[config.mk]
export PLATFORM = asap7
export DESIGN_NAME = serial_paralelo
export DESIGN_NICKNAME = d
export VERILOG_FILES = /design/src/rtl/serial_paralelo_pkg.sv /design/src/rtl/serial_paralelo_aligner.sv /design/src/rtl/serial_paralelo.sv
export SDC_FILE = /design/constraint.sdc
export NUM_CORES = 1
export LEC_CHECK = 0
export ABC_CLOCK_PERIOD_IN_PS = 340
export BUFFER_PORTS_ARGS = -buffer_cell BUFx2_ASAP7_75t_R
export CAP_MARGIN = 20
export CORE_MARGIN = 1.5
export CORE_UTILIZATION = 40
export CORNER = TC
export CTS_CLUSTER_SIZE = 28
export DETAILED_ROUTE_END_ITERATION = 12
export PLACE_DENSITY_LB_ADDON = 0.2
export SLEW_MARGIN = 15
export SYNTH_ARGS = -nofsm -noshare
export SYNTH_HDL_FRONTEND = slang
export SYNTH_SLANG_ARGS = --single-unit
[constraint.sdc]
# times in ps, capacitances in fF
create_clock -name clk_32f -period 340 [get_ports clk_32f]
set_clock_uncertainty 20 [all_clocks]
set_input_delay 34 -clock clk_32f [delete_from_list [all_inputs] [get_ports clk_32f]]
set_output_delay 34 -clock clk_32f [all_outputs]
set_load 1 [all_outputs]
[src/rtl/serial_paralelo_pkg.sv]
// Shared definitions for the serial-to-parallel receiver (serial_paralelo) and
// its transmit-side counterpart (paralelo_serial).
// Holds the comma/idle symbol, the default qualification count, the receiver
// state encoding, the byte payload type and a saturating counter helper.
package serial_paralelo_pkg;

  localparam int unsigned WIDTH            = 8;
  localparam int unsigned BIT_CNT_W        = 3;
  localparam int unsigned COMMA_CNT_W      = 4;
  localparam int unsigned RX_CNT_W         = 16;
  localparam int unsigned DEF_SYNC_COUNT   = 4;
  localparam logic [WIDTH-1:0] DEF_COMMA   = 8'hBC;

  typedef enum logic [1:0] {
    SEARCH = 2'd0,
    SYNC   = 2'd1,
    ACTIVE = 2'd2
  } rx_state_e;

  // Received byte as presented to the byte-rate logic.
  typedef struct packed {
    logic             valid;
    logic [WIDTH-1:0] data;
  } rx_byte_t;

  // Comma counter increment that sticks at all-ones instead of wrapping.
  function automatic logic [COMMA_CNT_W-1:0] comma_cnt_inc(
    input logic [COMMA_CNT_W-1:0] cnt
  );
    if (cnt == {COMMA_CNT_W{1'b1}}) begin
      return cnt;
    end
    return cnt + COMMA_CNT_W'(1);
  endfunction

endpackage

[src/rtl/serial_paralelo_aligner.sv]
// Bit-level front end of serial_paralelo: shift register, comma compare and
// the bit-within-byte counter that marks byte boundaries.
// Ports:
//   clk_32f      serial bit clock
//   reset_L      asynchronous active-low reset
//   data_in      serial data, MSB first
//   realign      restart byte framing so the current edge ends a byte
//   cand_c       8 bits ending with the bit sampled at this edge
//   boundary_c   this edge completes a byte in the current framing
//   comma_hit_c  cand_c equals the comma symbol
module serial_paralelo_aligner
  import serial_paralelo_pkg::*;
#(
  parameter logic [WIDTH-1:0] COMMA = DEF_COMMA
) (
  input  logic             clk_32f,
  input  logic             reset_L,
  input  logic             data_in,
  input  logic             realign,
  output logic [WIDTH-1:0] cand_c,
  output logic             boundary_c,
  output logic             comma_hit_c
);

  // Only the seven most recent bits need storing; the eighth is data_in itself.
  logic [WIDTH-2:0]     sr_q, sr_d;
  logic [BIT_CNT_W-1:0] bit_cnt_q, bit_cnt_d;

  // Candidate byte, comma detect and boundary decode.
  always_comb begin
    cand_c      = {sr_q, data_in};
    comma_hit_c = (cand_c == COMMA);
    boundary_c  = (bit_cnt_q == BIT_CNT_W'(WIDTH - 1));
    sr_d        = cand_c[WIDTH-2:0];
    // Realigning sets the count to zero: the comma just seen closes a byte,
    // so the next boundary falls 8 edges later. Otherwise wrap 7 -> 0.
    if (realign) begin
      bit_cnt_d = '0;
    end else begin
      bit_cnt_d = bit_cnt_q + BIT_CNT_W'(1);
    end
  end

  // Bit-rate state.
  always_ff @(posedge clk_32f or negedge reset_L) begin
    if (!reset_L) begin
      sr_q      <= '0;
      bit_cnt_q <= '0;
    end else begin
      sr_q      <= sr_d;
      bit_cnt_q <= bit_cnt_d;
    end
  end

endmodule

[src/rtl/serial_paralelo.sv]
// Serial-to-parallel receiver: recovers byte framing from a 1-bit stream by
// locking onto the comma symbol, qualifies the link after SYNC_COUNT aligned
// commas, then delivers data bytes with a valid flag (commas read as idle).
// Optional feature: define SERIAL_PARALELO_RXCNT_EN to add rx_count, a
// saturating count of data bytes accepted while ACTIVE.
// Ports:
//   clk_32f      serial bit clock, sole clock
//   reset_L      asynchronous active-low reset
//   data_in      serial data, MSB of each byte first
//   data_out     last received data byte, held between boundaries
//   valid_out    data_out holds a non-comma byte received while ACTIVE
//   byte_strobe  one-cycle pulse at every byte boundary in SYNC or ACTIVE
//   active       link aligned and qualified
//   rx_count     (SERIAL_PARALELO_RXCNT_EN only) accepted data byte count
module serial_paralelo
  import serial_paralelo_pkg::*;
#(
  parameter logic [WIDTH-1:0] COMMA      = DEF_COMMA,
  parameter int unsigned      SYNC_COUNT = DEF_SYNC_COUNT
) (
  input  logic                clk_32f,
  input  logic                reset_L,
  input  logic                data_in,
  output logic [WIDTH-1:0]    data_out,
  output logic                valid_out,
  output logic                byte_strobe,
  output logic                active
`ifdef SERIAL_PARALELO_RXCNT_EN
  ,
  output logic [RX_CNT_W-1:0] rx_count
`endif
);

  localparam logic [COMMA_CNT_W-1:0] SYNC_TGT = COMMA_CNT_W'(SYNC_COUNT);

  logic [WIDTH-1:0] cand_c;
  logic             boundary_c;
  logic             comma_hit_c;
  logic             realign_c;

  rx_state_e              state_q, state_d;
  logic [COMMA_CNT_W-1:0] comma_cnt_q, comma_cnt_d;
  rx_byte_t               out_q, out_d;
  logic                   byte_strobe_q, byte_strobe_d;
  logic                   active_q, active_d;
`ifdef SERIAL_PARALELO_RXCNT_EN
  logic [RX_CNT_W-1:0]    rx_count_q, rx_count_d;
`endif

  serial_paralelo_aligner #(
    .COMMA (COMMA)
  ) u_aligner (
    .clk_32f     (clk_32f),
    .reset_L     (reset_L),
    .data_in     (data_in),
    .realign     (realign_c),
    .cand_c      (cand_c),
    .boundary_c  (boundary_c),
    .comma_hit_c (comma_hit_c)
  );

  // Next-state and output decode.
  always_comb begin
    state_d       = state_q;
    comma_cnt_d   = comma_cnt_q;
    out_d         = out_q;
    byte_strobe_d = 1'b0;
    realign_c     = 1'b0;
`ifdef SERIAL_PARALELO_RXCNT_EN
    rx_count_d    = rx_count_q;
`endif

    unique case (state_q)
      // Any comma at any bit position establishes the framing.
      SEARCH: begin
        out_d.valid = 1'b0;
        if (comma_hit_c) begin
          realign_c   = 1'b1;
          comma_cnt_d = COMMA_CNT_W'(1);
          if (SYNC_TGT <= COMMA_CNT_W'(1)) begin
            state_d = ACTIVE;
          end else begin
            state_d = SYNC;
          end
        end
      end

      // Only aligned bytes are inspected; one non-comma drops the framing.
      SYNC: begin
        if (boundary_c) begin
          byte_strobe_d = 1'b1;
          if (comma_hit_c) begin
            comma_cnt_d = comma_cnt_inc(comma_cnt_q);
            if (comma_cnt_d >= SYNC_TGT) begin
              state_d = ACTIVE;
            end
          end else begin
            comma_cnt_d = '0;
            state_d     = SEARCH;
          end
        end
      end

      // Framing is trusted from here on: data may form a comma across a
      // boundary, so misaligned commas never cause a relock.
      ACTIVE: begin
        if (boundary_c) begin
          byte_strobe_d = 1'b1;
          if (comma_hit_c) begin
            out_d.valid = 1'b0;
          end else begin
            out_d.valid = 1'b1;
            out_d.data  = cand_c;
`ifdef SERIAL_PARALELO_RXCNT_EN
            if (rx_count_q != {RX_CNT_W{1'b1}}) begin
              rx_count_d = rx_count_q + RX_CNT_W'(1);
            end
`endif
          end
        end
      end

      default: begin
        state_d     = SEARCH;
        comma_cnt_d = '0;
        out_d.valid = 1'b0;
      end
    endcase

    active_d = (state_d == ACTIVE);
  end

  // Byte-level state and registered outputs.
  always_ff @(posedge clk_32f or negedge reset_L) begin
    if (!reset_L) begin
      state_q       <= SEARCH;
      comma_cnt_q   <= '0;
      out_q         <= '0;
      byte_strobe_q <= 1'b0;
      active_q      <= 1'b0;
`ifdef SERIAL_PARALELO_RXCNT_EN
      rx_count_q    <= '0;
`endif
    end else begin
      state_q       <= state_d;
      comma_cnt_q   <= comma_cnt_d;
      out_q         <= out_d;
      byte_strobe_q <= byte_strobe_d;
      active_q      <= active_d;
`ifdef SERIAL_PARALELO_RXCNT_EN
      rx_count_q    <= rx_count_d;
`endif
    end
  end

  assign data_out    = out_q.data;
  assign valid_out   = out_q.valid;
  assign byte_strobe = byte_strobe_q;
  assign active      = active_q;
`ifdef SERIAL_PARALELO_RXCNT_EN
  assign rx_count    = rx_count_q;
`endif

endmodule

[asap7_excerpts/config.mk]
# Excerpt of asap7/config.mk
# A value set with ?= is a default, which the design's own settings replace.
export DONT_USE_CELLS          = *x1p*_ASAP7* *xp*_ASAP7*
export DONT_USE_CELLS          += SDF* ICG*
export IO_PLACER_H             ?= M4
export IO_PLACER_V             ?= M5
export PLACE_DENSITY ?= 0.60
export MIN_ROUTING_LAYER       ?= M2
export MIN_CLK_ROUTING_LAYER   ?= M4
export MAX_ROUTING_LAYER       ?= M7
[asap7_excerpts/tech.lef]
# Excerpt of asap7/lef/asap7_tech_1x_201209.lef
LAYER M1
  TYPE ROUTING ;
  DIRECTION VERTICAL ;
  PITCH 0.036 ;
  WIDTH 0.018 ;
END M1
LAYER M2
  TYPE ROUTING ;
  DIRECTION HORIZONTAL ;
  WIDTH 0.018 ;
  PITCH 0.045 0.036 ;
END M2
LAYER M3
  TYPE ROUTING ;
  DIRECTION VERTICAL ;
  PITCH 0.036 ;
  WIDTH 0.018 ;
END M3
LAYER M4
  TYPE ROUTING ;
  DIRECTION HORIZONTAL ;
  PITCH 0.048 ;
  WIDTH 0.024 ;
END M4
LAYER M5
  TYPE ROUTING ;
  DIRECTION VERTICAL ;
  PITCH 0.048 ;
  WIDTH 0.024 ;
END M5
LAYER M6
  TYPE ROUTING ;
  DIRECTION HORIZONTAL ;
  PITCH 0.064 ;
  WIDTH 0.032 ;
END M6
LAYER M7
  TYPE ROUTING ;
  DIRECTION VERTICAL ;
  PITCH 0.064 ;
  WIDTH 0.032 ;
  TYPE ROUTING ;
  DIRECTION VERTICAL ;
END M7
# Excerpt of asap7/lef/asap7sc7p5t_28_R_1x_220121a.lef
SITE asap7sc7p5t
  CLASS CORE ;
  SIZE 0.054 BY 0.270 ;
END asap7sc7p5t
[asap7_excerpts/setRC.tcl]
# Excerpt of asap7/setRC.tcl
# Resistance in kohm and capacitance in fF, per um of wire. Final timing uses extracted values instead.
set_layer_rc -layer M2 -resistance 4.62311E-02 -capacitance 1.84542E-01
set_layer_rc -layer M3 -resistance 3.63251E-02 -capacitance 1.53955E-01
set_layer_rc -layer M4 -resistance 2.03083E-02 -capacitance 1.89434E-01
set_layer_rc -layer M5 -resistance 1.93005E-02 -capacitance 1.71593E-01
set_layer_rc -layer M6 -resistance 1.18619E-02 -capacitance 1.76146E-01
set_layer_rc -layer M7 -resistance 1.25311E-02 -capacitance 1.47030E-01
set_wire_rc -signal -resistance 3.23151E-02 -capacitance 1.73323E-01
set_wire_rc -clock -resistance 5.13971E-02 -capacitance 1.44549E-01
[asap7_excerpts/cells.lib]
/* An excerpt, not the whole library; the values are those that the flow read. Cells: for some kinds
   of gate, the type with the most instances after synthesis of the first run. Some cells of the
   worst setup path after synthesis of the first run are included. Some of that path's arcs have
   their delay table, with only the index points near the path's slews and loads. Of an arc's
   conditions, only those that set its delay on the path are kept. Units and nominal conditions, the
   same in each file, are given once. Everything else is left out. */
/* asap7/lib/NLDM/asap7sc7p5t_AO_RVT_TT_nldm_211120.lib.gz */
library (asap7sc7p5t_AO_RVT_TT_nldm_211120) {
  delay_model : table_lookup;
  capacitive_load_unit (1,ff);
  leakage_power_unit : "1pW";
  time_unit : "1ps";
  voltage_unit : "1V";
  nom_temperature : 25;
  nom_voltage : 0.7;
  operating_conditions (PVT_0P7V_25C) {
    process : 1;
    temperature : 25;
    voltage : 0.7;
  }
  lu_table_template (delay_template_7x7_x1) {
    variable_1 : input_net_transition;
    variable_2 : total_output_net_capacitance;
  }
  cell (AO32x2_ASAP7_75t_R) {
    area : 0.13122;
    pin (Y) {
      direction : output;
      function : "(A1 * A2 * A3) + (B1 * B2)";
      max_capacitance : 92.16;
      timing () {
        related_pin : "B1";
        timing_sense : positive_unate;
        timing_type : combinational;
        when : "(A1 * A2 * !A3 * B2)";
        cell_rise (delay_template_7x7_x1) {
          index_1 ("5, 10, 20");
          index_2 ("2.88, 5.76");
          values ( \
            "32.6174, 39.8888", \
            "34.1495, 41.4104", \
            "37.3414, 44.5996" \
          );
        }
      }
    }
    pin (A1) {
      direction : input;
      capacitance : 0.508399;
    }
    pin (A2) {
      direction : input;
      capacitance : 0.416656;
    }
    pin (A3) {
      direction : input;
      capacitance : 0.463995;
    }
    pin (B1) {
      direction : input;
      capacitance : 0.444464;
    }
    pin (B2) {
      direction : input;
      capacitance : 0.401344;
    }
  }
  cell (AOI21x1_ASAP7_75t_R) {
    area : 0.11664;
    leakage_power () {
      value : 126.959;
    }
    pin (Y) {
      direction : output;
      function : "(!A1 * !B) + (!A2 * !B)";
      max_capacitance : 23.04;
    }
    pin (A1) {
      direction : input;
      capacitance : 1.11252;
    }
    pin (A2) {
      direction : input;
      capacitance : 0.963289;
    }
    pin (B) {
      direction : input;
      capacitance : 1.13437;
    }
  }
}
/* asap7/lib/NLDM/asap7sc7p5t_INVBUF_RVT_TT_nldm_220122.lib.gz */
library (asap7sc7p5t_INVBUF_RVT_TT_nldm_211120) {
  cell (INVx1_ASAP7_75t_R) {
    area : 0.04374;
    leakage_power () {
      value : 51.1588;
    }
    pin (Y) {
      direction : output;
      function : "!A";
      max_capacitance : 46.08;
    }
    pin (A) {
      direction : input;
      capacitance : 0.619928;
    }
  }
}
/* asap7/lib/NLDM/asap7sc7p5t_OA_RVT_TT_nldm_211120.lib.gz */
library (asap7sc7p5t_OA_RVT_TT_nldm_211120) {
  lu_table_template (delay_template_7x7_x1) {
    variable_1 : input_net_transition;
    variable_2 : total_output_net_capacitance;
  }
  cell (OA211x2_ASAP7_75t_R) {
    area : 0.11664;
    leakage_power () {
      value : 158.446;
    }
    pin (Y) {
      direction : output;
      function : "(A1 * B * C) + (A2 * B * C)";
      max_capacitance : 92.16;
    }
    pin (A1) {
      direction : input;
      capacitance : 0.488092;
    }
    pin (A2) {
      direction : input;
      capacitance : 0.516908;
    }
    pin (B) {
      direction : input;
      capacitance : 0.393812;
    }
    pin (C) {
      direction : input;
      capacitance : 0.404454;
    }
  }
  cell (OA222x2_ASAP7_75t_R) {
    area : 0.17496;
    pin (Y) {
      direction : output;
      function : "(A1 * B1 * C1) + (A1 * B1 * C2) + (A1 * B2 * C1) + (A1 * B2 * C2) + (A2 * B1 * C1) + (A2 * B1 * C2) + (A2 * B2 * C1) + (A2 * B2 * C2)";
      max_capacitance : 92.16;
      timing () {
        related_pin : "B2";
        timing_sense : positive_unate;
        timing_type : combinational;
        when : "(!A1 * A2 * !B1 * !C1 * C2)";
        cell_rise (delay_template_7x7_x1) {
          index_1 ("20, 40");
          index_2 ("1.44, 2.88, 5.76");
          values ( \
            "37.705, 42.1708, 49.4478", \
            "42.478, 46.9168, 54.1738" \
          );
        }
      }
    }
    pin (A1) {
      direction : input;
      capacitance : 0.589071;
    }
    pin (A2) {
      direction : input;
      capacitance : 0.54543;
    }
    pin (B1) {
      direction : input;
      capacitance : 0.544597;
    }
    pin (B2) {
      direction : input;
      capacitance : 0.498912;
    }
    pin (C1) {
      direction : input;
      capacitance : 0.548482;
    }
    pin (C2) {
      direction : input;
      capacitance : 0.515187;
    }
  }
}
/* asap7/lib/NLDM/asap7sc7p5t_SEQ_RVT_TT_nldm_220123.lib */
library (asap7sc7p5t_SEQ_RVT_TT_nldm_220123) {
  lu_table_template (delay_template_7x7) {
    variable_1 : input_net_transition;
    variable_2 : total_output_net_capacitance;
  }
  cell (DFFASRHQNx1_ASAP7_75t_R) {
    area : 0.37908;
    leakage_power () {
      value : 288.555;
    }
    pin (QN) {
      direction : output;
      function : "IQN";
      max_capacitance : 46.08;
      timing () {
        related_pin : "CLK";
        timing_sense : non_unate;
        timing_type : rising_edge;
        cell_fall (delay_template_7x7) {
          index_1 ("5, 10");
          index_2 ("1.44, 2.88, 5.76");
          values ( \
            "58.133, 67.2161, 80.6453", \
            "59.8579, 68.9454, 82.3745" \
          );
        }
      }
    }
    pin (CLK) {
      direction : input;
      capacitance : 0.462899;
    }
    pin (D) {
      direction : input;
      capacitance : 0.561679;
    }
    pin (RESETN) {
      direction : input;
      capacitance : 0.73979;
    }
    pin (SETN) {
      direction : input;
      capacitance : 1.07945;
    }
    ff (IQN,IQNN) {
      clear : "!SETN";
      clocked_on : "CLK";
      next_state : "!D";
      preset : "!RESETN";
    }
  }
}
/* asap7/lib/NLDM/asap7sc7p5t_SIMPLE_RVT_TT_nldm_211120.lib.gz */
library (asap7sc7p5t_SIMPLE_RVT_TT_nldm_211120) {
  lu_table_template (delay_template_7x7_x1) {
    variable_1 : input_net_transition;
    variable_2 : total_output_net_capacitance;
  }
  cell (NAND2x1_ASAP7_75t_R) {
    area : 0.08748;
    pin (Y) {
      direction : output;
      function : "(!A) + (!B)";
      max_capacitance : 46.08;
      timing () {
        related_pin : "B";
        timing_sense : negative_unate;
        timing_type : combinational;
        cell_rise (delay_template_7x7_x1) {
          index_1 ("20, 40");
          index_2 ("0.72, 1.44");
          values ( \
            "13.3084, 16.7799", \
            "17.7759, 22.5123" \
          );
        }
      }
    }
    pin (A) {
      direction : input;
      capacitance : 0.990183;
    }
    pin (B) {
      direction : input;
      capacitance : 0.990331;
    }
  }
  cell (OR3x2_ASAP7_75t_R) {
    area : 0.10206;
    pin (Y) {
      direction : output;
      function : "(A) + (B) + (C)";
      max_capacitance : 92.16;
      timing () {
        related_pin : "B";
        timing_sense : positive_unate;
        timing_type : combinational;
        cell_fall (delay_template_7x7_x1) {
          index_1 ("20, 40, 80");
          index_2 ("1.44, 2.88, 5.76");
          values ( \
            "37.7936, 41.9452, 48.5763", \
            "42.6835, 46.7935, 53.415", \
            "50.7643, 55.0868, 61.9103" \
          );
        }
      }
    }
    pin (A) {
      direction : input;
      capacitance : 0.59146;
    }
    pin (B) {
      direction : input;
      capacitance : 0.551112;
    }
    pin (C) {
      direction : input;
      capacitance : 0.58047;
    }
  }
}
# Use of the excerpt's cells after synthesis of the first run
# synth_cells_by_type
cell_type	count	total_area_um2
DFFASRHQNx1	26	9.856
INVx1	19	0.831
AOI21x1	9	1.050
OA211x2	6	0.700
NAND2x1	6	0.525
OA222x2	1	0.175
AO32x2	1	0.131
OR3x2	1	0.102
types not in the excerpt (24)	51	5.919
all cells	120	19.289

# Cell delays on the worst setup path before layout of the first run
# No wires, ideal clock.
# synth_path_start
path_kind	reg-to-reg
launch_clock_arrival_ps	0.0
# synth_path_arcs
cell_type	pins	edge_in_out	in_slew_ps	fanout	load_cap_fF	arc_delay_ps	out_arrival_ps
DFFASRHQNx1	CLK -> QN	rise -> fall	0.0	5	4.63	73.7	73.7
OR3x2	B -> Y	fall -> fall	49.3	5	3.48	50.1	123.8
NAND2x1	B -> Y	fall -> rise	22.0	1	0.44	12.4	136.2
AO32x2	B1 -> Y	rise -> rise	12.2	4	3.85	37.3	173.4
OA222x2	B2 -> Y	rise -> rise	25.9	1	0.56	36.4	209.9
# synth_path_end
t_arrival_ps	209.9
required_time_ps	299.2
slack_ps	89.3

==> metrics.cfg, run 1 <==
[route]
wl_m3_um=160
firstDrtPassIters=3
avgViaCountPerCell=5.77
ant_nets=0
post_drt_wl_per_cell_um=1.48
wl_m2_um=122
m4_wirelength_um=21
route.detailed.drc=0
vias=1224
wirelength_um=313
drt-initial-drc-count=81

[logic_synthesis]
synth_ff_type=DFFASRHQNx1
syn_inst=120
async_flop_share=1.00
ys_warn_count=1
yosysUniqueCellTypes=32
synth.avg_cell_area_um2=0.161
synth-seq-cells=26
netlist_area_um2=19.3
yosysSeqAreaShare=0.511

[die]
core_area_um2=46.7
die-area_um2=98.9
io_pins=14
rows=25
initial_utilization=0.413
dieWidth_um=9.94
die_h_um=9.94

[place]
port_buffers=13
dp_hpwl_um=234
place.gp.congestion=0.485

[critical_path]
startpoint_type=flip-flop
r2r_start=active$_DFF_PN0_
max_stage_delay_ps=94
worstPathRequired_ps=351
crit_path_end_kind=flip-flop
arrival_ps=285
r2r_slack_ps=67
r2r_cells=4
rr_endpoint=comma_cnt_q[2]$_DFFE_PN0P_
cpMaxStageDelayCell=DFFASRHQNx1
crit_type=reg2reg
crit_fanout=7
cp_cell_sequence=NAND2x1, OR2x4, OA33x2, AOI22x1

[global_route]
grt_max_degree=27
grt_pass1_vias=1177
grt_pass1_wl_um=532
grtUsageTotal=0.0413
globalRoute.totalOverflow=0

[timing]
grt_setup_unrepaired=no
tns_ps=0
finalCritPeriodShare=0.804
maxSlewViolCount=0
tightest_slew_ps=112
timing.fmax_mhz=3660
finalSetupViolCount=0
fin_crit_ps=273
whs_ps=6.68
hold_viol_final=0
relSlewSlack=0.649

[run_status]
outcome=completed

[power]
p_per_area_nw_per_um2=5680
power.total_mw=0.130
irDropWorstVdd_uv=1350
p_leak_nw=16.1

[layout]
layout_common_cells=DFFASRHQNx1 (26), TIEHIx1 (26), BUFx2 (21)
syn_to_final_growth_pct=18.6
drive_gt1_frac=0.346
num_antenna_cells=0
fin_nets=166

[cts]
cts-root-buf=BUFx2
cts.sinks=26
cts_made_buffers=3
worst_skew_pair.late_latency_ps=51
cts_tree=done
ctsHtreeMaxLevel=1
cts_buffer_depth=2
path_clk_slew_ps=44

[run]
drv_cap=0

[hold_path]
hold_path.class=in2async

[metal layers]
metal  vias up  part of all wire  GRT usage
M3          58              0.51     0.0820
M2         686              0.39     0.0952
M6           0                 0          0
M7           -                 0          0
M4          12             0.067    0.00945
M5           0             0.029     0.0140
M1         468                 -          -
[repair_timing]
action	in CTS	in global routing
hold endpoints to repair	28	0
setup buffers	0	0
resized for setup	0	0
hold buffers	5	0
[where the power goes]
part / total [mW] / internal, mW / leakage [nW] / switching [mW]
logic: 0.0109 / 0.00374 / 11.0 / 0.00719
clock network: 0.0461 / 0.0190 / 0.443 / 0.0271
registers: 0.0729 / 0.0705 / 4.68 / 0.00231
total: 0.130 / 0.0933 / 16.1 / 0.0366
[worst max-delay path by stage]
stage	from	to
2_1_floorplan	u_aligner.bit_cnt_q[1]$_DFF_PN0_	comma_cnt_q[0]$_DFFE_PN0P_
3_3_place_gp	state_q[0]$_DFF_PN0_	comma_cnt_q[1]$_DFFE_PN0P_
3_5_place_dp	u_aligner.bit_cnt_q[0]$_DFF_PN0_	comma_cnt_q[0]$_DFFE_PN0P_
4_1_cts	active$_DFF_PN0_	comma_cnt_q[2]$_DFFE_PN0P_
5_1_grt	u_aligner.sr_q[0]$_DFF_PN0_	valid_out$_DFFE_PN0P_
6_report	active$_DFF_PN0_	comma_cnt_q[2]$_DFFE_PN0P_
[worst max-delay path, delay by kind of cell (launching register included)]
family / cells / cell delay, ps
AOI/OAI and AO/OA: 2 / 55
and+or+nand+nor: 2 / 83
DFF: 1 / 94
[through the flow]
step / utilization / cells / setup WS [ps] / area, um^2
finish: 0.490 / 212 / 66.8 / 22.9
global route: 0.490 / 212 / 54.9 / 22.9
CTS: 0.490 / 212 / 66.2 / 22.9
detailed placement: 0.474 / 203 / 70.0 / 22.1
global placement: 0.474 / 203 / 73.7 / 22.1
floorplan: - / 145 / 89.3 / 20.4
[flip-flops by register name, summed over array words and instances (netlist names)]
register	cells
active	1
byte_strobe	1
comma_cnt_q	4
data_out	8
state_q	1
u_aligner.bit_cnt_q	3
u_aligner.sr_q	7
valid_out	1
[layout make-up]
class                   instances  area (um^2)
clock buffers                   4        0.394
fillers                       250         23.8
inverters                      23         1.09
multi-input cells              65         7.63
flip-flops and latches         26         9.86
well taps                      50         1.46
tie cells                      26         1.14
repair buffers                 18         1.31
[synth_stat cells (2+ instances only)]
library cell | count | area (um^2)
AOI22x1 | 3 | 0.437
BUFx6f | 3 | 0.437
AND2x2 | 5 | 0.437
AOI21x1 | 9 | 1.05
OR4x1 | 4 | 0.408
INVx2 | 2 | 0.117
NAND2x1 | 6 | 0.525
INVx3 | 2 | 0.146
OA33x2 | 2 | 0.292
OA21x2 | 4 | 0.408
BUFx4f | 2 | 0.233
OAI21x1 | 4 | 0.467
INVx1 | 19 | 0.831
OR3x1 | 3 | 0.262
OA211x2 | 6 | 0.700
OA31x2 | 2 | 0.437
DFFASRHQNx1 | 26 | 9.86
AND4x2 | 2 | 0.233
OR2x4 | 3 | 0.350
[kinds of logic after synthesis]
family | count (synthesis) | share of synthesized area
buffers and inverters | 28 | 0.0915
AOI/OAI and AO/OA | 35 | 0.233
xor gates and xnor gates | 1 | 0.00831
other | 1 | 0.00227
DFF | 26 | 0.511
and+or+nand+nor | 29 | 0.154
Note: power is estimated with default switching activity, not from simulation.
==> run 2, diff against run 1 <==
- ABC_CLOCK_PERIOD_IN_PS: 340 -> 260
- clock period: 340 -> 260 ps (I/O delays scaled with it)
==> run 2 against run 1 <==
Core utilization increased by 2.8 points. First-iteration DRC count down 89%. Cell area is 5.7% higher. Hold slack improved by 4.2 ps. Sequential share of layout area is 2.3 points lower. Register-to-register slack got worse by 64 ps. Sequential power grew 31%. Global-route usage up 0.24 points. Fmax rose by 6.1%. Power grew 23%. Cell count is 7.1% higher. Flip-flop and latch count stayed put. Largest cell class unchanged.
==> metrics.cfg, run 2 (synthesized netlist as in run 1, its figures left out) <==
[critical_path]
crit_path_end_kind=flip-flop  ; unchanged
cpMaxStageDelayCell=DFFASRHQNx1  ; unchanged
crit_end=comma_cnt_q[0]$_DFFE_PN0P_  ; was comma_cnt_q[2]$_DFFE_PN0P_
startpoint=u_aligner.bit_cnt_q[2]$_DFF_PN0_  ; was active$_DFF_PN0_
cp_cell_sequence=OR3x2, NAND2x1, AO32x2, OA222x2  ; was NAND2x1, OR2x4, OA33x2, AOI22x1
arrival_ps=273  ; was 285 ps
startpoint_type=flip-flop  ; unchanged
r2r_slack_ps=2  ; was 67 ps
crit_family=flip-flops  ; unchanged
r2r_cells=4  ; unchanged
crit_cells=4  ; unchanged
path_buf_inv=0  ; unchanged
r2r_start=u_aligner.bit_cnt_q[2]$_DFF_PN0_  ; was active$_DFF_PN0_
crit_type=reg2reg  ; unchanged
rr_endpoint=comma_cnt_q[0]$_DFFE_PN0P_  ; was comma_cnt_q[2]$_DFFE_PN0P_
worstPathRequired_ps=275  ; was 351 ps
max_stage_delay_ps=87  ; was 94 ps
crit_fanout=4  ; was 7

[cts]
cts.sinks=26  ; unchanged
worst_skew_pair.late_latency_ps=51  ; about the same
path_clk_slew_ps=45  ; was 44 ps
cts_made_buffers=3  ; unchanged
cts_tree=done  ; unchanged
cts_buffer_depth=2  ; unchanged
cts-root-buf=BUFx2  ; unchanged
ctsHtreeMaxLevel=1  ; unchanged

[timing]
fin_crit_ps=258  ; was 273 ps
maxSlewViolCount=0  ; unchanged
relSlewSlack=0.639  ; was 0.649
finalCritPeriodShare=0.991  ; was 0.804
timing.fmax_mhz=3880  ; was 3660 MHz
tightest_slew_ps=116  ; was 112 ps
grt_setup_unrepaired=no  ; unchanged
hold_viol_final=0  ; unchanged
tns_ps=0  ; unchanged
finalSetupViolCount=0  ; unchanged

[die]
core_area_um2=46.7  ; unchanged
rows=25  ; unchanged
die_h_um=9.94  ; unchanged
die-area_um2=98.9  ; unchanged
dieWidth_um=9.94  ; unchanged
initial_utilization=0.413  ; unchanged
io_pins=14  ; unchanged

[power]
p_per_area_nw_per_um2=6640  ; was 5680 nW/um^2
irDropWorstVdd_uv=2420  ; was 1350 uV
power_switching_mw=0.0489  ; was 0.0366 mW
swShare=0.305  ; was 0.281
comb_power_share=0.095  ; was 0.084
power.total_mw=0.160  ; was 0.130 mW
p_leak_nw=19.1  ; was 16.1 nW
seq_power_share=0.595  ; was 0.561
clkPwrFrac=0.311  ; was 0.355
p_int_mw=0.111  ; was 0.0933 mW

[layout]
drive_gt1_frac=0.401  ; was 0.346
syn_to_final_growth_pct=25.3  ; was 18.6%
nFillCells=258  ; was 250
layout_common_cells=DFFASRHQNx1 (26), TIEHIx1 (26), BUFx2 (23)  ; was DFFASRHQNx1 (26), TIEHIx1 (26), BUFx2 (21)
num_antenna_cells=0  ; unchanged
largest_reg_flops=8  ; unchanged
fin_nets=181  ; was 166

[route]
firstDrtPassIters=3  ; unchanged
post_drt_wl_per_cell_um=1.47  ; was 1.48 um
drt-initial-drc-count=9  ; was 81
ant_nets=0  ; unchanged
route.detailed.drc=0  ; unchanged
wirelength_um=333  ; was 313 um
avgViaCountPerCell=5.56  ; was 5.77
vias=1263  ; was 1224

[place]
dp_hpwl_um=255  ; was 234 um
port_buffers=13  ; unchanged
place.gp.congestion=0.493  ; was 0.485

[global_route]
grt_pass1_wl_um=563  ; was 532 um
globalRoute.totalOverflow=0  ; unchanged
grtUsageTotal=0.0437  ; was 0.0413
grt_pass1_vias=1236  ; was 1177
grt_max_degree=27  ; unchanged

[hold_path]
hold_path.class=in2async  ; unchanged

[run]
drv_cap=0  ; unchanged

[run_status]
outcome=completed  ; unchanged

==> run 2: cell types whose count changed in the layout (fill, tap and decap cells not counted) <==
| cell | delta |
|---|---|
| BUFx2 | +2 |
| BUFx3 | +11 |
| INVx3 | +1 |
| BUFx8 | -1 |
| BUFx6f | +2 |
==> run 2: cell type report <==
cell class / instances / area [um^2] / share of cell area
timing repair buffer: 33 / 2.71 / 0.112
clock inverter: 1 / 0.0729 / 0.00302
clock buffer: 3 / 0.219 / 0.00905
multi-input combinational: 65 / 7.63 / 0.315
tap: 50 / 1.46 / 0.0603
sequential: 26 / 9.86 / 0.408
inverter: 23 / 1.09 / 0.0452
tie: 26 / 1.14 / 0.0470
==> run 2: worst reg2reg max path, stage delays in order, from the launching register on <==
cell and delay (ps):
DFFASRHQNx1 87, OR3x2 46, NAND2x1 12, AO32x2 39
OA222x2 38
==> run 2: per-stage QoR <==
stage	cells	area, um^2	worst slack (ps)	hold slack, ps	utilization
after floorplan	145	20.4	9.33	-15.2	-
after global placement	212	23.0	8.22	14.2	0.492
after detailed placement	212	23.0	5.04	14.7	0.492
after CTS	224	23.9	2.50	0.00325	0.512
after global routing	227	24.2	0.122	12.0	0.518
final	227	24.2	2.37	10.9	0.518
==> run 2: power groups by stage <==
stage	logic [mW]	registers (mW)	clock network, mW
2_1_floorplan	0.00816	0.0982	0
3_3_place_gp	0.0133	0.0986	0
3_5_place_dp	0.0135	0.0987	0
4_1_cts	0.0150	0.0954	0.0507
5_1_grt	0.0165	0.0956	0.0538
6_report	0.0152	0.0954	0.0498
==> run 2: worst min-delay path by stage <==
stage / start / cells past startpoint / end / slack, ps
6_report: reset_L / 4 / data_out[3]$_DFFE_PN0P_ / 11
5_1_grt: reset_L / 4 / data_out[2]$_DFFE_PN0P_ / 12
4_1_cts: data_in / 4 / u_aligner.sr_q[0]$_DFF_PN0_ / 0.003
3_5_place_dp: data_in / 1 / u_aligner.sr_q[0]$_DFF_PN0_ / 15
3_3_place_gp: data_in / 1 / u_aligner.sr_q[0]$_DFF_PN0_ / 14
2_1_floorplan: reset_L / 0 / active$_DFF_PN0_ / -15
==> run 2: what timing repair did <==
item                       in CTS  in global routing
setup endpoints to repair       1                 11
setup buffers                   2                  2
pin swaps                       0                  1
hold endpoints to repair       28                  1
resized for setup               0                  0
hold buffers                    6                  1
gates cloned                    0                  0
==> run 2: layer usage <==
| metal | global-route usage | up-vias | wire (um) |
|---|---|---|---|
| M5 | 0.0128 | 0 | 6 |
| M6 | 0 | 0 | 0 |
| M4 | 0.0131 | 11 | 15 |
| M7 | 0 | - | 0 |
| M1 | - | 498 | - |
| M2 | 0.0904 | 717 | 128 |
| M3 | 0.0946 | 37 | 183 |
==> run 3, diff against run 2 <==
- CORE_UTILIZATION: 40 -> 58
==> run 3 against run 2 <==
Combinational power fell by 3%. Register-to-register slack hardly changed. Worst setup slack improved by 1.2 ps. Critical path depth unchanged.
==> metrics.cfg, run 3 (synthesized netlist as in run 1, its figures left out) <==
[run_status]
outcome=completed  ; unchanged

[cts]
ctsHtreeMaxLevel=1  ; unchanged
cts_made_buffers=3  ; unchanged
cts_tree=done  ; unchanged
cts_buffer_depth=2  ; unchanged
cts-root-buf=BUFx2  ; unchanged
worst_skew_pair.late_latency_ps=51  ; about the same
path_clk_slew_ps=44  ; was 45 ps
cts.sinks=26  ; unchanged

[power]
seq_power_share=0.596  ; was 0.595
clkPwrFrac=0.313  ; was 0.311
comb_power_share=0.092  ; was 0.095
p_leak_nw=18.3  ; was 19.1 nW
swShare=0.306  ; was 0.305
power_switching_mw=0.0489  ; about the same
p_per_area_nw_per_um2=6800  ; was 6640 nW/um^2
p_int_mw=0.111  ; about the same
irDropWorstVdd_uv=4530  ; was 2420 uV

[layout]
largest_reg_flops=8  ; unchanged
drive_gt1_frac=0.397  ; was 0.401
layout_common_cells=DFFASRHQNx1 (26), TIEHIx1 (26), BUFx2 (22)  ; was DFFASRHQNx1 (26), TIEHIx1 (26), BUFx2 (23)
syn_to_final_growth_pct=22.0  ; was 25.3%
multi_input_area_um2=7.64  ; was 7.63 um^2
final_util=0.761  ; was 0.518
register_area_um2=9.86  ; unchanged
nFillCells=170  ; was 258
fin_nets=178  ; was 181
num_antenna_cells=0  ; unchanged

[route]
ant_nets=0  ; unchanged
m4_wirelength_um=35  ; was 15 um
post_drt_wl_per_cell_um=1.48  ; was 1.47 um
wl_m3_um=162  ; was 183 um
avgViaCountPerCell=6.07  ; was 5.56
vias=1300  ; was 1263
wirelength_um=316  ; was 333 um
drt-initial-drc-count=25  ; was 9
wl_m2_um=113  ; was 128 um
route.detailed.drc=0  ; unchanged
firstDrtPassIters=3  ; unchanged

[place]
port_buffers=13  ; unchanged
dp_hpwl_um=246  ; was 255 um
place.gp.congestion=0.494  ; was 0.493

[global_route]
grt_max_degree=27  ; unchanged
grt_pass1_wl_um=539  ; was 563 um
globalRoute.totalOverflow=0  ; unchanged
grt_pass1_vias=1204  ; was 1236
grtUsageTotal=0.0528  ; was 0.0437

[critical_path]
crit_fanout=4  ; unchanged
crit_type=reg2reg  ; unchanged
crit_path_end_kind=flip-flop  ; unchanged
worstPathRequired_ps=279  ; was 275 ps
startpoint_type=flip-flop  ; unchanged
arrival_ps=276  ; was 273 ps

[timing]
fin_crit_ps=256  ; was 258 ps
finalSetupViolCount=0  ; unchanged
tightest_slew_ps=116  ; about the same
grt_setup_unrepaired=no  ; unchanged
hold_viol_final=0  ; unchanged
timing.fmax_mhz=3900  ; was 3880 MHz
maxSlewViolCount=0  ; unchanged
tns_ps=0  ; unchanged
relSlewSlack=0.639  ; about the same
finalCritPeriodShare=0.986  ; was 0.991

[die]
rows=20  ; was 25
io_pins=14  ; unchanged
die_h_um=8.77  ; was 9.94 um
initial_utilization=0.624  ; was 0.413
core_area_um2=30.9  ; was 46.7 um^2
die-area_um2=76.8  ; was 98.9 um^2
dieWidth_um=8.77  ; was 9.94 um

[hold_path]
hold_path.class=in2reg  ; was in2async

[run]
drv_cap=0  ; unchanged

-- run 3: cell types whose count changed in the layout (fill, tap and decap cells not counted), sizes merged --
| cell | change |
|---|---|
| BUF | -3 |
-- run 3: area by class of cell --
cell class                 count  area share
clock buffer                   3     0.00929
sequential                    26       0.419
multi-input combinational     65       0.325
inverter                      23      0.0465
tap                           40      0.0496
clock inverter                 1     0.00310
timing repair buffer          30      0.0998
tie                           26      0.0483
-- run 3: what timing repair did --
item,4_1_cts,5_1_grt
cloned,0,0
pin swaps,1,1
gates resized for setup,1,0
endpoints found under the setup margin,12,2
hold buffers,6,0
endpoints found under the hold margin,28,0
setup buffers,2,0
-- run 3: per-layer routing --
| layer | part of all wire | vias up | global-route usage |
|---|---|---|---|
| M1 | - | 492 | - |
| M2 | 0.36 | 708 | 0.120 |
| M3 | 0.51 | 88 | 0.109 |
| M4 | 0.11 | 12 | 0.0160 |
| M5 | 0.016 | 0 | 0.0126 |
| M6 | 0 | 0 | 0 |
| M7 | 0 | - | 0 |
-- run 3: critical path: stages (launching register included) --
cell         delay, ps
DFFASRHQNx1         86
OR3x2               45
NAND2x1             11
AO32x2              43
OA222x2             39
-- run 3: metrics by stage --
| stage | hold slack [ps] | setup slack (ps) | std cells | area [um^2] | power, mW |
|---|---|---|---|---|---|
| final | 0.791 | 3.53 | 214 | 23.5 | 0.160 |
| after global routing | 1.27 | 0.786 | 214 | 23.5 | 0.165 |
| after CTS | 0.0357 | 3.40 | 214 | 23.5 | 0.160 |
| after detailed placement | 14.3 | -3.81 | 202 | 22.6 | 0.112 |
| after global placement | 13.9 | 3.57 | 202 | 22.6 | 0.111 |
| after floorplan | -15.2 | 9.33 | 145 | 20.4 | 0.106 |
-- run 3: path summary, 6_finish.rpt --
check / startpoint / endpoint / slack (ps) / cells past startpoint
max: u_aligner.bit_cnt_q[2]$_DFF_PN0_ / comma_cnt_q[0]$_DFFE_PN0P_ / 4 / 4
min: data_in / u_aligner.sr_q[0]$_DFF_PN0_ / 0.8 / 4
max reg2reg: u_aligner.bit_cnt_q[2]$_DFF_PN0_ / comma_cnt_q[0]$_DFFE_PN0P_ / 4 / 4
min reg2reg: valid_out$_DFFE_PN0P_ / valid_out$_DFFE_PN0P_ / 34 / 1
max in group asynchronous: reset_L / u_aligner.sr_q[6]$_DFF_PN0_ / 178 / 4
min in group asynchronous: reset_L / data_out[1]$_DFFE_PN0P_ / 9 / 4
-- run 3: power groups by stage --
stage          logic [mW]  registers, mW  clock network (mW)
6_report           0.0147         0.0953              0.0500
5_1_grt            0.0159         0.0955              0.0532
4_1_cts            0.0147         0.0953              0.0504
3_5_place_dp       0.0132         0.0986                   0
3_3_place_gp       0.0129         0.0985                   0
2_1_floorplan     0.00816         0.0982                   0
